[src/rtl/rs_wakeup_select_if.sv]
`default_nettype none
// ============================================================================
// Module   : rs_wakeup_select_if
// Purpose  : Bundles the dispatch (alloc), result broadcast (cdb) and issue
//            handshakes of the wakeup/select reservation station.
// Ports    : alloc_*  - dispatch request, payload and ready/free status
//            cdb_*    - NUM_CDB parallel result broadcast ports (packed)
//            issue_*  - valid/ready handshake toward the functional unit
//            num_free - count of free entries
// Modports : master - the side driving dispatch/broadcast and consuming issue
//            slave  - the reservation station itself
// Revision : 1.0 - initial release
// ============================================================================
interface rs_wakeup_select_if #(
  parameter int DEPTH   = 8,
  parameter int TAG_W   = 4,
  parameter int DATA_W  = 32,
  parameter int OP_W    = 5,
  parameter int NUM_CDB = 2
);
  localparam int CNT_W = $clog2(DEPTH + 1);

  logic                      alloc_valid;
  logic                      alloc_ready;
  logic [TAG_W-1:0]          alloc_tag;
  logic [OP_W-1:0]           alloc_op;
  logic                      alloc_src1_busy;
  logic [DATA_W-1:0]         alloc_src1;
  logic                      alloc_src2_busy;
  logic [DATA_W-1:0]         alloc_src2;

  logic [NUM_CDB-1:0]        cdb_valid;
  logic [NUM_CDB*TAG_W-1:0]  cdb_tag;
  logic [NUM_CDB*DATA_W-1:0] cdb_data;

  logic                      issue_valid;
  logic                      issue_ready;
  logic [TAG_W-1:0]          issue_tag;
  logic [OP_W-1:0]           issue_op;
  logic [DATA_W-1:0]         issue_src1;
  logic [DATA_W-1:0]         issue_src2;

  logic [CNT_W-1:0]          num_free;

  modport master (
    output alloc_valid, alloc_tag, alloc_op,
           alloc_src1_busy, alloc_src1, alloc_src2_busy, alloc_src2,
           cdb_valid, cdb_tag, cdb_data, issue_ready,
    input  alloc_ready, issue_valid, issue_tag, issue_op,
           issue_src1, issue_src2, num_free
  );

  modport slave (
    input  alloc_valid, alloc_tag, alloc_op,
           alloc_src1_busy, alloc_src1, alloc_src2_busy, alloc_src2,
           cdb_valid, cdb_tag, cdb_data, issue_ready,
    output alloc_ready, issue_valid, issue_tag, issue_op,
           issue_src1, issue_src2, num_free
  );
endinterface
`default_nettype wire

[src/rtl/rs_wakeup_select.sv]
`default_nettype none
// ============================================================================
// Module   : rs_wakeup_select
// Purpose  : DEPTH-entry ALU reservation station. Entries wait for busy
//            source operands, wake from NUM_CDB parallel broadcast ports
//            (with same-cycle bypass on allocation) and the oldest ready
//            entry is issued over a valid/ready handshake. Entries are freed
//            on issue only.
// Ports    : clk   - clock
//            rst   - asynchronous active-low reset
//            flush - synchronous squash of all entries
//            rs    - slave modport of rs_wakeup_select_if (alloc, cdb, issue,
//                    num_free)
// Revision : 1.0 - initial release
// ============================================================================
module rs_wakeup_select #(
  parameter int DEPTH   = 8,
  parameter int TAG_W   = 4,
  parameter int DATA_W  = 32,
  parameter int OP_W    = 5,
  parameter int NUM_CDB = 2
) (
  input  logic              clk,
  input  logic              rst,
  input  logic              flush,
  rs_wakeup_select_if.slave rs
);
  localparam int CNT_W = $clog2(DEPTH + 1);

  // Entry storage
  logic [DEPTH-1:0]  r_valid;
  logic [DEPTH-1:0]  r_busy1;
  logic [DEPTH-1:0]  r_busy2;
  logic [TAG_W-1:0]  r_tag  [DEPTH];
  logic [OP_W-1:0]   r_op   [DEPTH];
  logic [DATA_W-1:0] r_src1 [DEPTH];
  logic [DATA_W-1:0] r_src2 [DEPTH];
  // r_older[i][j] = 1 means entry i is older than entry j. Diagonal stays 0.
  logic [DEPTH-1:0]  r_older [DEPTH];

  logic [DATA_W:0]   w_wk1 [DEPTH];   // {hit, data} wakeup lookup, src1
  logic [DATA_W:0]   w_wk2 [DEPTH];   // {hit, data} wakeup lookup, src2
  logic [DATA_W:0]   w_byp1;
  logic [DATA_W:0]   w_byp2;
  logic [DEPTH-1:0]  w_ready;
  logic [DEPTH-1:0]  w_sel;
  logic [DEPTH-1:0]  w_alloc_oh;
  logic [CNT_W-1:0]  w_num_free;
  logic              w_any_free;
  logic              w_alloc_fire;
  logic              w_issue_valid;
  logic              w_issue_fire;
  logic [TAG_W-1:0]  w_issue_tag;
  logic [OP_W-1:0]   w_issue_op;
  logic [DATA_W-1:0] w_issue_src1;
  logic [DATA_W-1:0] w_issue_src2;

  // Broadcast lookup: scan from the highest port down so the lowest-index
  // matching port is the one left in the result.
  function automatic logic [DATA_W:0] cdb_lookup(
    input logic [TAG_W-1:0]          tag,
    input logic [NUM_CDB-1:0]        vld,
    input logic [NUM_CDB*TAG_W-1:0]  tags,
    input logic [NUM_CDB*DATA_W-1:0] data
  );
    logic [DATA_W:0] res;
    res = '0;
    for (int p = NUM_CDB - 1; p >= 0; p--) begin
      if (vld[p] && (tags[p*TAG_W +: TAG_W] == tag)) begin
        res = {1'b1, data[p*DATA_W +: DATA_W]};
      end
    end
    return res;
  endfunction

  always_comb begin
    for (int i = 0; i < DEPTH; i++) begin
      w_wk1[i] = cdb_lookup(r_src1[i][TAG_W-1:0], rs.cdb_valid, rs.cdb_tag, rs.cdb_data);
      w_wk2[i] = cdb_lookup(r_src2[i][TAG_W-1:0], rs.cdb_valid, rs.cdb_tag, rs.cdb_data);
    end
    w_byp1 = cdb_lookup(rs.alloc_src1[TAG_W-1:0], rs.cdb_valid, rs.cdb_tag, rs.cdb_data);
    w_byp2 = cdb_lookup(rs.alloc_src2[TAG_W-1:0], rs.cdb_valid, rs.cdb_tag, rs.cdb_data);
  end

  // Readiness uses registered state only, giving a 1-cycle wake-to-issue.
  assign w_ready = r_valid & ~r_busy1 & ~r_busy2;

  // Oldest-ready select: an entry is chosen if no other ready entry is older.
  always_comb begin
    for (int i = 0; i < DEPTH; i++) begin
      w_sel[i] = w_ready[i];
      for (int j = 0; j < DEPTH; j++) begin
        if (w_ready[j] && r_older[j][i]) begin
          w_sel[i] = 1'b0;
        end
      end
    end
  end

  always_comb begin
    w_issue_tag  = '0;
    w_issue_op   = '0;
    w_issue_src1 = '0;
    w_issue_src2 = '0;
    for (int i = 0; i < DEPTH; i++) begin
      if (w_sel[i]) begin
        w_issue_tag  = r_tag[i];
        w_issue_op   = r_op[i];
        w_issue_src1 = r_src1[i];
        w_issue_src2 = r_src2[i];
      end
    end
  end

  assign w_issue_valid = (|w_ready) && !flush;
  assign w_issue_fire  = w_issue_valid && rs.issue_ready;

  // Free-slot view is taken from registered valid bits only, so a slot
  // released by this cycle's issue is not reused until the next cycle and
  // issue_ready has no path to alloc_ready/num_free.
  assign w_alloc_oh   = ~r_valid & (r_valid + DEPTH'(1));  // lowest clear bit
  assign w_any_free   = ~&r_valid;
  assign w_alloc_fire = rs.alloc_valid && w_any_free;

  always_comb begin
    w_num_free = '0;
    for (int i = 0; i < DEPTH; i++) begin
      if (!r_valid[i]) begin
        w_num_free = w_num_free + CNT_W'(1);
      end
    end
  end

  always_ff @(posedge clk or negedge rst) begin
    if (!rst) begin
      r_valid <= '0;
      r_busy1 <= '0;
      r_busy2 <= '0;
      for (int i = 0; i < DEPTH; i++) begin
        r_tag[i]   <= '0;
        r_op[i]    <= '0;
        r_src1[i]  <= '0;
        r_src2[i]  <= '0;
        r_older[i] <= '0;
      end
    end else if (flush) begin
      r_valid <= '0;
    end else begin
      for (int i = 0; i < DEPTH; i++) begin
        if (r_valid[i] && r_busy1[i] && w_wk1[i][DATA_W]) begin
          r_src1[i]  <= w_wk1[i][DATA_W-1:0];
          r_busy1[i] <= 1'b0;
        end
        if (r_valid[i] && r_busy2[i] && w_wk2[i][DATA_W]) begin
          r_src2[i]  <= w_wk2[i][DATA_W-1:0];
          r_busy2[i] <= 1'b0;
        end
        if (w_issue_fire && w_sel[i]) begin
          r_valid[i] <= 1'b0;
        end
        if (w_alloc_fire) begin
          if (w_alloc_oh[i]) begin
            // New entry: older than nothing, younger than everyone else.
            r_valid[i] <= 1'b1;
            r_tag[i]   <= rs.alloc_tag;
            r_op[i]    <= rs.alloc_op;
            r_busy1[i] <= rs.alloc_src1_busy && !w_byp1[DATA_W];
            r_src1[i]  <= (rs.alloc_src1_busy && w_byp1[DATA_W]) ?
                          w_byp1[DATA_W-1:0] : rs.alloc_src1;
            r_busy2[i] <= rs.alloc_src2_busy && !w_byp2[DATA_W];
            r_src2[i]  <= (rs.alloc_src2_busy && w_byp2[DATA_W]) ?
                          w_byp2[DATA_W-1:0] : rs.alloc_src2;
            r_older[i] <= '0;
          end else begin
            r_older[i] <= r_older[i] | w_alloc_oh;
          end
        end
      end
    end
  end

  assign rs.alloc_ready = w_any_free;
  assign rs.num_free    = w_num_free;
  assign rs.issue_valid = w_issue_valid;
  assign rs.issue_tag   = w_issue_tag;
  assign rs.issue_op    = w_issue_op;
  assign rs.issue_src1  = w_issue_src1;
  assign rs.issue_src2  = w_issue_src2;

endmodule
`default_nettype wire

[src/flat_wrapper.sv]
// flat-port wrapper written by rule: the top's interface ports become plain ports
module rs_wakeup_select_flat 
#(
  parameter int DEPTH   = 8,
  parameter int TAG_W   = 4,
  parameter int DATA_W  = 32,
  parameter int OP_W    = 5,
  parameter int NUM_CDB = 2
)
  (clk, rst, flush, rs_alloc_valid, rs_alloc_tag, rs_alloc_op, rs_alloc_src1_busy, rs_alloc_src1, rs_alloc_src2_busy, rs_alloc_src2, rs_cdb_valid, rs_cdb_tag, rs_cdb_data, rs_issue_ready, rs_alloc_ready, rs_issue_valid, rs_issue_tag, rs_issue_op, rs_issue_src1, rs_issue_src2, rs_num_free);
  rs_wakeup_select_if #(.DEPTH(DEPTH), .TAG_W(TAG_W), .DATA_W(DATA_W), .OP_W(OP_W), .NUM_CDB(NUM_CDB)) rs_i ();
  input  logic clk;
  input  logic rst;
  input  logic flush;
  input wire logic [$bits(rs_i.alloc_valid)-1:0] rs_alloc_valid;
  input wire logic [$bits(rs_i.alloc_tag)-1:0] rs_alloc_tag;
  input wire logic [$bits(rs_i.alloc_op)-1:0] rs_alloc_op;
  input wire logic [$bits(rs_i.alloc_src1_busy)-1:0] rs_alloc_src1_busy;
  input wire logic [$bits(rs_i.alloc_src1)-1:0] rs_alloc_src1;
  input wire logic [$bits(rs_i.alloc_src2_busy)-1:0] rs_alloc_src2_busy;
  input wire logic [$bits(rs_i.alloc_src2)-1:0] rs_alloc_src2;
  input wire logic [$bits(rs_i.cdb_valid)-1:0] rs_cdb_valid;
  input wire logic [$bits(rs_i.cdb_tag)-1:0] rs_cdb_tag;
  input wire logic [$bits(rs_i.cdb_data)-1:0] rs_cdb_data;
  input wire logic [$bits(rs_i.issue_ready)-1:0] rs_issue_ready;
  output wire logic [$bits(rs_i.alloc_ready)-1:0] rs_alloc_ready;
  output wire logic [$bits(rs_i.issue_valid)-1:0] rs_issue_valid;
  output wire logic [$bits(rs_i.issue_tag)-1:0] rs_issue_tag;
  output wire logic [$bits(rs_i.issue_op)-1:0] rs_issue_op;
  output wire logic [$bits(rs_i.issue_src1)-1:0] rs_issue_src1;
  output wire logic [$bits(rs_i.issue_src2)-1:0] rs_issue_src2;
  output wire logic [$bits(rs_i.num_free)-1:0] rs_num_free;
  assign rs_i.alloc_valid = rs_alloc_valid;
  assign rs_i.alloc_tag = rs_alloc_tag;
  assign rs_i.alloc_op = rs_alloc_op;
  assign rs_i.alloc_src1_busy = rs_alloc_src1_busy;
  assign rs_i.alloc_src1 = rs_alloc_src1;
  assign rs_i.alloc_src2_busy = rs_alloc_src2_busy;
  assign rs_i.alloc_src2 = rs_alloc_src2;
  assign rs_i.cdb_valid = rs_cdb_valid;
  assign rs_i.cdb_tag = rs_cdb_tag;
  assign rs_i.cdb_data = rs_cdb_data;
  assign rs_i.issue_ready = rs_issue_ready;
  assign rs_alloc_ready = rs_i.alloc_ready;
  assign rs_issue_valid = rs_i.issue_valid;
  assign rs_issue_tag = rs_i.issue_tag;
  assign rs_issue_op = rs_i.issue_op;
  assign rs_issue_src1 = rs_i.issue_src1;
  assign rs_issue_src2 = rs_i.issue_src2;
  assign rs_num_free = rs_i.num_free;
  rs_wakeup_select #(.DEPTH(DEPTH), .TAG_W(TAG_W), .DATA_W(DATA_W), .OP_W(OP_W), .NUM_CDB(NUM_CDB)) u_core (.clk(clk), .rst(rst), .flush(flush), .rs(rs_i));
endmodule
[config.mk]
export PLATFORM = ihp-sg13g2
export DESIGN_NAME = rs_wakeup_select_flat
export DESIGN_NICKNAME = d
export VERILOG_FILES = /design/src/rtl/rs_wakeup_select_if.sv /design/src/rtl/rs_wakeup_select.sv /design/src/flat_wrapper.sv
export SDC_FILE = /design/constraint.sdc
export NUM_CORES = 2
export LEC_CHECK = 0
export ABC_AREA = 0
export BUFFER_PORTS_ARGS = -buffer_cell sg13g2_buf_2
export CORE_UTILIZATION = 31
export CTS_CLUSTER_DIAMETER = 30
export DETAILED_ROUTE_END_ITERATION = 7
export PLACE_DENSITY = 0.54
export SETUP_SLACK_MARGIN = 0.15
export SLEW_MARGIN = 40
export SYNTH_ARGS = -nofsm -noshare
export SYNTH_HDL_FRONTEND = slang
export SYNTH_SLANG_ARGS = --single-unit
[constraint.sdc]
create_clock -name clk -period 1.55 [get_ports clk]
set_clock_uncertainty 0.15 [all_clocks]
set_input_delay 0.155 -clock clk [delete_from_list [all_inputs] [get_ports clk]]
set_output_delay 0.155 -clock clk [all_outputs]
set_load 0.05 [all_outputs]
==> metrics.md <==
| Metric | Value |
|---|---|
| Status | `complete, but fails checks` |
| Violations in the final reports | `max-fanout violations, negative setup slack` |
| Mapped Nets | `5627` |
| Worst setup slack for register-to-register paths | `-0.35 ns` |
| Number of buffers inserted during clock tree synthesis | `253` |
| Most used standard cell by instance count after synthesis | `o21ai_1` |
| Min-Delay Endpoint | `u_core.r_src2[220]$_DFFE_PN0N_` |
| Sum of negative setup slack | `-175.84 ns` |
| Number of tap cells inserted | `0` |
| Count of state elements after synthesis | `672` |
| Detailed-route via count | `50300` |
| Worst setup slack after layout | `-1.24 ns` |
| Top Ports | `233` |
| Area of the placeable core | `0.273 mm²` |
| Period minus WS final | `2.79 ns` |
| Final number of setup-violating endpoints | `658` |
| Reg2reg end | `u_core.r_src1[111]$_DFFE_PN0N_` |
| Detailed placer's ending HPWL | `236000 µm` |
| Die width | `559 µm` |
| Top area cells in the synthesized netlist | `dfrbpq_1 (39%), mux2_1 (14%), o21ai_1 (10%)` |
| Actual slew at the worst max-slew pin | `0.474 ns` |
| Detailed Route Iter0 Violations | `4004` |
| Number of antenna violations at the first check in global routing | `1` |
| Buffer depth of the longest clock path | `4` |
| HP Start | `rs_cdb_data[28]` |
| Worst vdd rail ir drop | `23.7 mV` |
| Synth warn | `1` |
| Number of stages on the worst hold path | `5` |
| Critical path class | `reg -> out` |
| Tcrit/Tclk final | `180%` |
| Latest clock arrival within the worst-skew pair | `0.44 ns` |
| Drt pass-1 iters | `5` |
| Reg2Reg Depth | `15` |
| Vias in the first global route | `48700` |
| Number of instances in the synthesized netlist | `5473` |
| Final Hold Violating Endpoints | `0` |
| Timing-limited maximum frequency | `0.358 GHz` |
| Placer Congestion | `0.565` |
| Detail-routed net length per standard cell | `42.3 µm` |
| Share of post-route cells with drive strength above 1 | `24.9%` |
| Clk sink count | `672` |
| Unrepaired setup endpoints after global routing | `true` |
| Net count of the finished layout | `7187` |
| Sequential area share after synthesis | `38.7%` |
| Height of the chip | `559 µm` |
| Wire length of the first global-routing pass | `424000 µm` |
| DIE AREA | `0.312 mm²` |
| Sort of element at the start of the critical path | `flop` |
| Worst EP arrival | `2.49 ns` |
| Maximum number of pins on one net before global-route repair | `17` |
| Endpoint kind of the worst setup timing path | `output port` |
| Count of input and output buffers | `232` |
| Ys flop type | `dfrbpq_1` |
| Number of distinct library cell variants in the gate-level netlist after synthesis | `41` |
| Leakage power | `10700 nW` |
| Number of max-slew violations in the final report | `0` |
| Sum of routed wire length over all layers | `305000 µm` |
| Launching point of the worst reg2reg path | `u_core.r_valid[1]$_DFF_PN0_` |
| Max-fanout violation count | `1` |
| Worst relative slew slack | `81.1%` |
| GRT overflow | `0` |
| Cell at the root of the clock tree | `buf_16` |
| DRC violations left | `0` |
| Largest fanout on the critical path | `8` |
| Post-synthesis area per instance | `15.5 µm²` |
| Residual antenna-violating net count after detailed routing | `0` |
| Critical Path RT | `1.24 ns` |
| Row count | `138` |
| Clock input transition at the sequential cells of the worst setup and hold paths | `0.02 ns` |
| Summed instance area of the synthesized netlist | `0.0850 mm²` |
| Number of antenna diodes | `0` |
| Synth cell count leaders | `o21ai_1 (978), dfrbpq_1 (672), mux2_1 (640)` |
| Area delta synth->final | `43.2%` |
| Total power divided by cell area | `569 mW/mm²` |
| Vias per cell | `6.99` |
| Global-route usage over all layers | `12.2%` |
| Yosys top cell area share | `38.7%` |
| Final core utilization | `44.6%` |
| Library cell with the largest summed area after synthesis | `dfrbpq_1` |
| Total number of H-tree levels | `5` |
| Clock tree from TritonCTS | `built` |
| Hold Path Class | `in -> reg` |
| Reported max-cap violation count | `0` |
| Initial cell density of the core | `31.2%` |
## final cells by class
type	instances	area (µm²)
Sequential cell	672	32900
Clock buffer	307	13000
Multi-Input combinational cell	3721	42000
Clock inverter	113	773
Timing Repair Buffer	2123	31500
Fill cell	15800	151000
Inverter	262	1490
## cell usage in the layout (no fill, tap or decap), types with 5 or more instances in the layout
| cell type | count |
|---|---|
| nand2_1 | 326 |
| nor3_1 | 38 |
| inv_4 | 14 |
| nor4_2 | 5 |
| a22oi_1 | 447 |
| nand2b_1 | 196 |
| nand3b_1 | 8 |
| buf_2 | 413 |
| dfrbpq_1 | 658 |
| inv_1 | 304 |
| or2_1 | 34 |
| xnor2_1 | 40 |
| nor3_2 | 10 |
| and4_1 | 10 |
| nor2_1 | 128 |
| nor2b_2 | 5 |
| xor2_1 | 110 |
| mux2_1 | 640 |
| o21ai_1 | 978 |
| a21oi_1 | 229 |
| buf_8 | 535 |
| and2_1 | 49 |
| buf_16 | 400 |
| nor2_2 | 18 |
| inv_2 | 55 |
| buf_1 | 806 |
| a21o_1 | 8 |
| dlygate4sd3_1 | 87 |
| and2_2 | 8 |
| a221oi_1 | 188 |
| nand2_2 | 107 |
| dfrbpq_2 | 14 |
| buf_4 | 189 |
| a21oi_2 | 10 |
| nand3_1 | 96 |
| nor2b_1 | 8 |
| and3_1 | 13 |
## report_power, final
part	total [mW]	switching, mW	internal, mW
logic	7.22	3.74	3.48
clock network	36.4	9.35	27.0
registers	25.7	0.646	25.1
## repair_timing
item                                   CTS  global route
setup endpoints to repair              749           747
gates resized for setup                309           233
pin swaps                              140           124
cloned                                   0             0
setup buffers                           71            74
hold buffers                            87             0
endpoints found under the hold margin  329             0
## flip-flops by register name, indices dropped and copies added, names as in the netlist
signal	count
u_core.r_tag	32
u_core.r_valid	8
u_core.r_older	64
u_core.r_src1	256
u_core.r_busy2	8
u_core.r_op	40
u_core.r_busy1	8
u_core.r_src2	256
## cell families after synthesis
logic type / share of synthesized area [%]
and+or+nand+nor: 10.5
muxes: 13.7
DFF: 38.7
buffers and inverters: 12.5
xor gates and xnor gates: 2.56
AOI/OAI and AO/OA: 22.0
## stage by stage
step           cells  hold WS (ns)  setup WS [ns]  total power [mW]  cell area [µm²]
5_1_grt         7198        0.0158          -1.46              70.7           122000
4_1_cts         7124       0.00183          -1.31              68.9           119000
3_5_place_dp    6547         0.125         -0.954              32.1           101000
3_3_place_gp    6537         0.121         -0.959              32.1           101000
2_1_floorplan   5473         0.101         -0.496              29.3            86400
6_report        7198        0.0806          -1.24              69.3           122000
## critical path, stage by stage, from the launching register on
cell      delay (ns)
dfrbpq_1        0.20
buf_8           0.11
inv_8           0.03
nor4_2          0.15
and4_1          0.21
a22oi_1         0.11
buf_4           0.12
buf_4           0.09
buf_16          0.08
buf_4           0.09
o21ai_1         0.06
a221oi_1        0.07
a221oi_1        0.43
buf_4           0.24
buf_16          0.08
## how the worst max path moves through the flow
stage / startpoint / endpoint / slack [ns] / cells after the start
after floorplan: u_core.r_busy2[5]$_DFFE_PN0N_ / rs_issue_src1[26] / -0.50 / 13
after global placement: u_core.r_busy2[1]$_DFFE_PN0N_ / rs_issue_src1[27] / -0.96 / 13
after detailed placement: u_core.r_busy2[1]$_DFFE_PN0N_ / rs_issue_src1[27] / -0.95 / 13
after CTS: u_core.r_valid[1]$_DFF_PN0_ / rs_issue_src1[27] / -1.31 / 13
after global routing: u_core.r_busy1[1]$_DFFE_PN0N_ / rs_issue_op[0] / -1.46 / 17
final: u_core.r_valid[6]$_DFF_PN0_ / rs_issue_src1[27] / -1.24 / 14
## layer usage
metal   track usage, %  wire, µm
Metal3            20.4    140000
Metal4            1.39     24900
Metal2            27.4    138000
Metal5           0.104      1090
(Power assumes the default switching activity.)
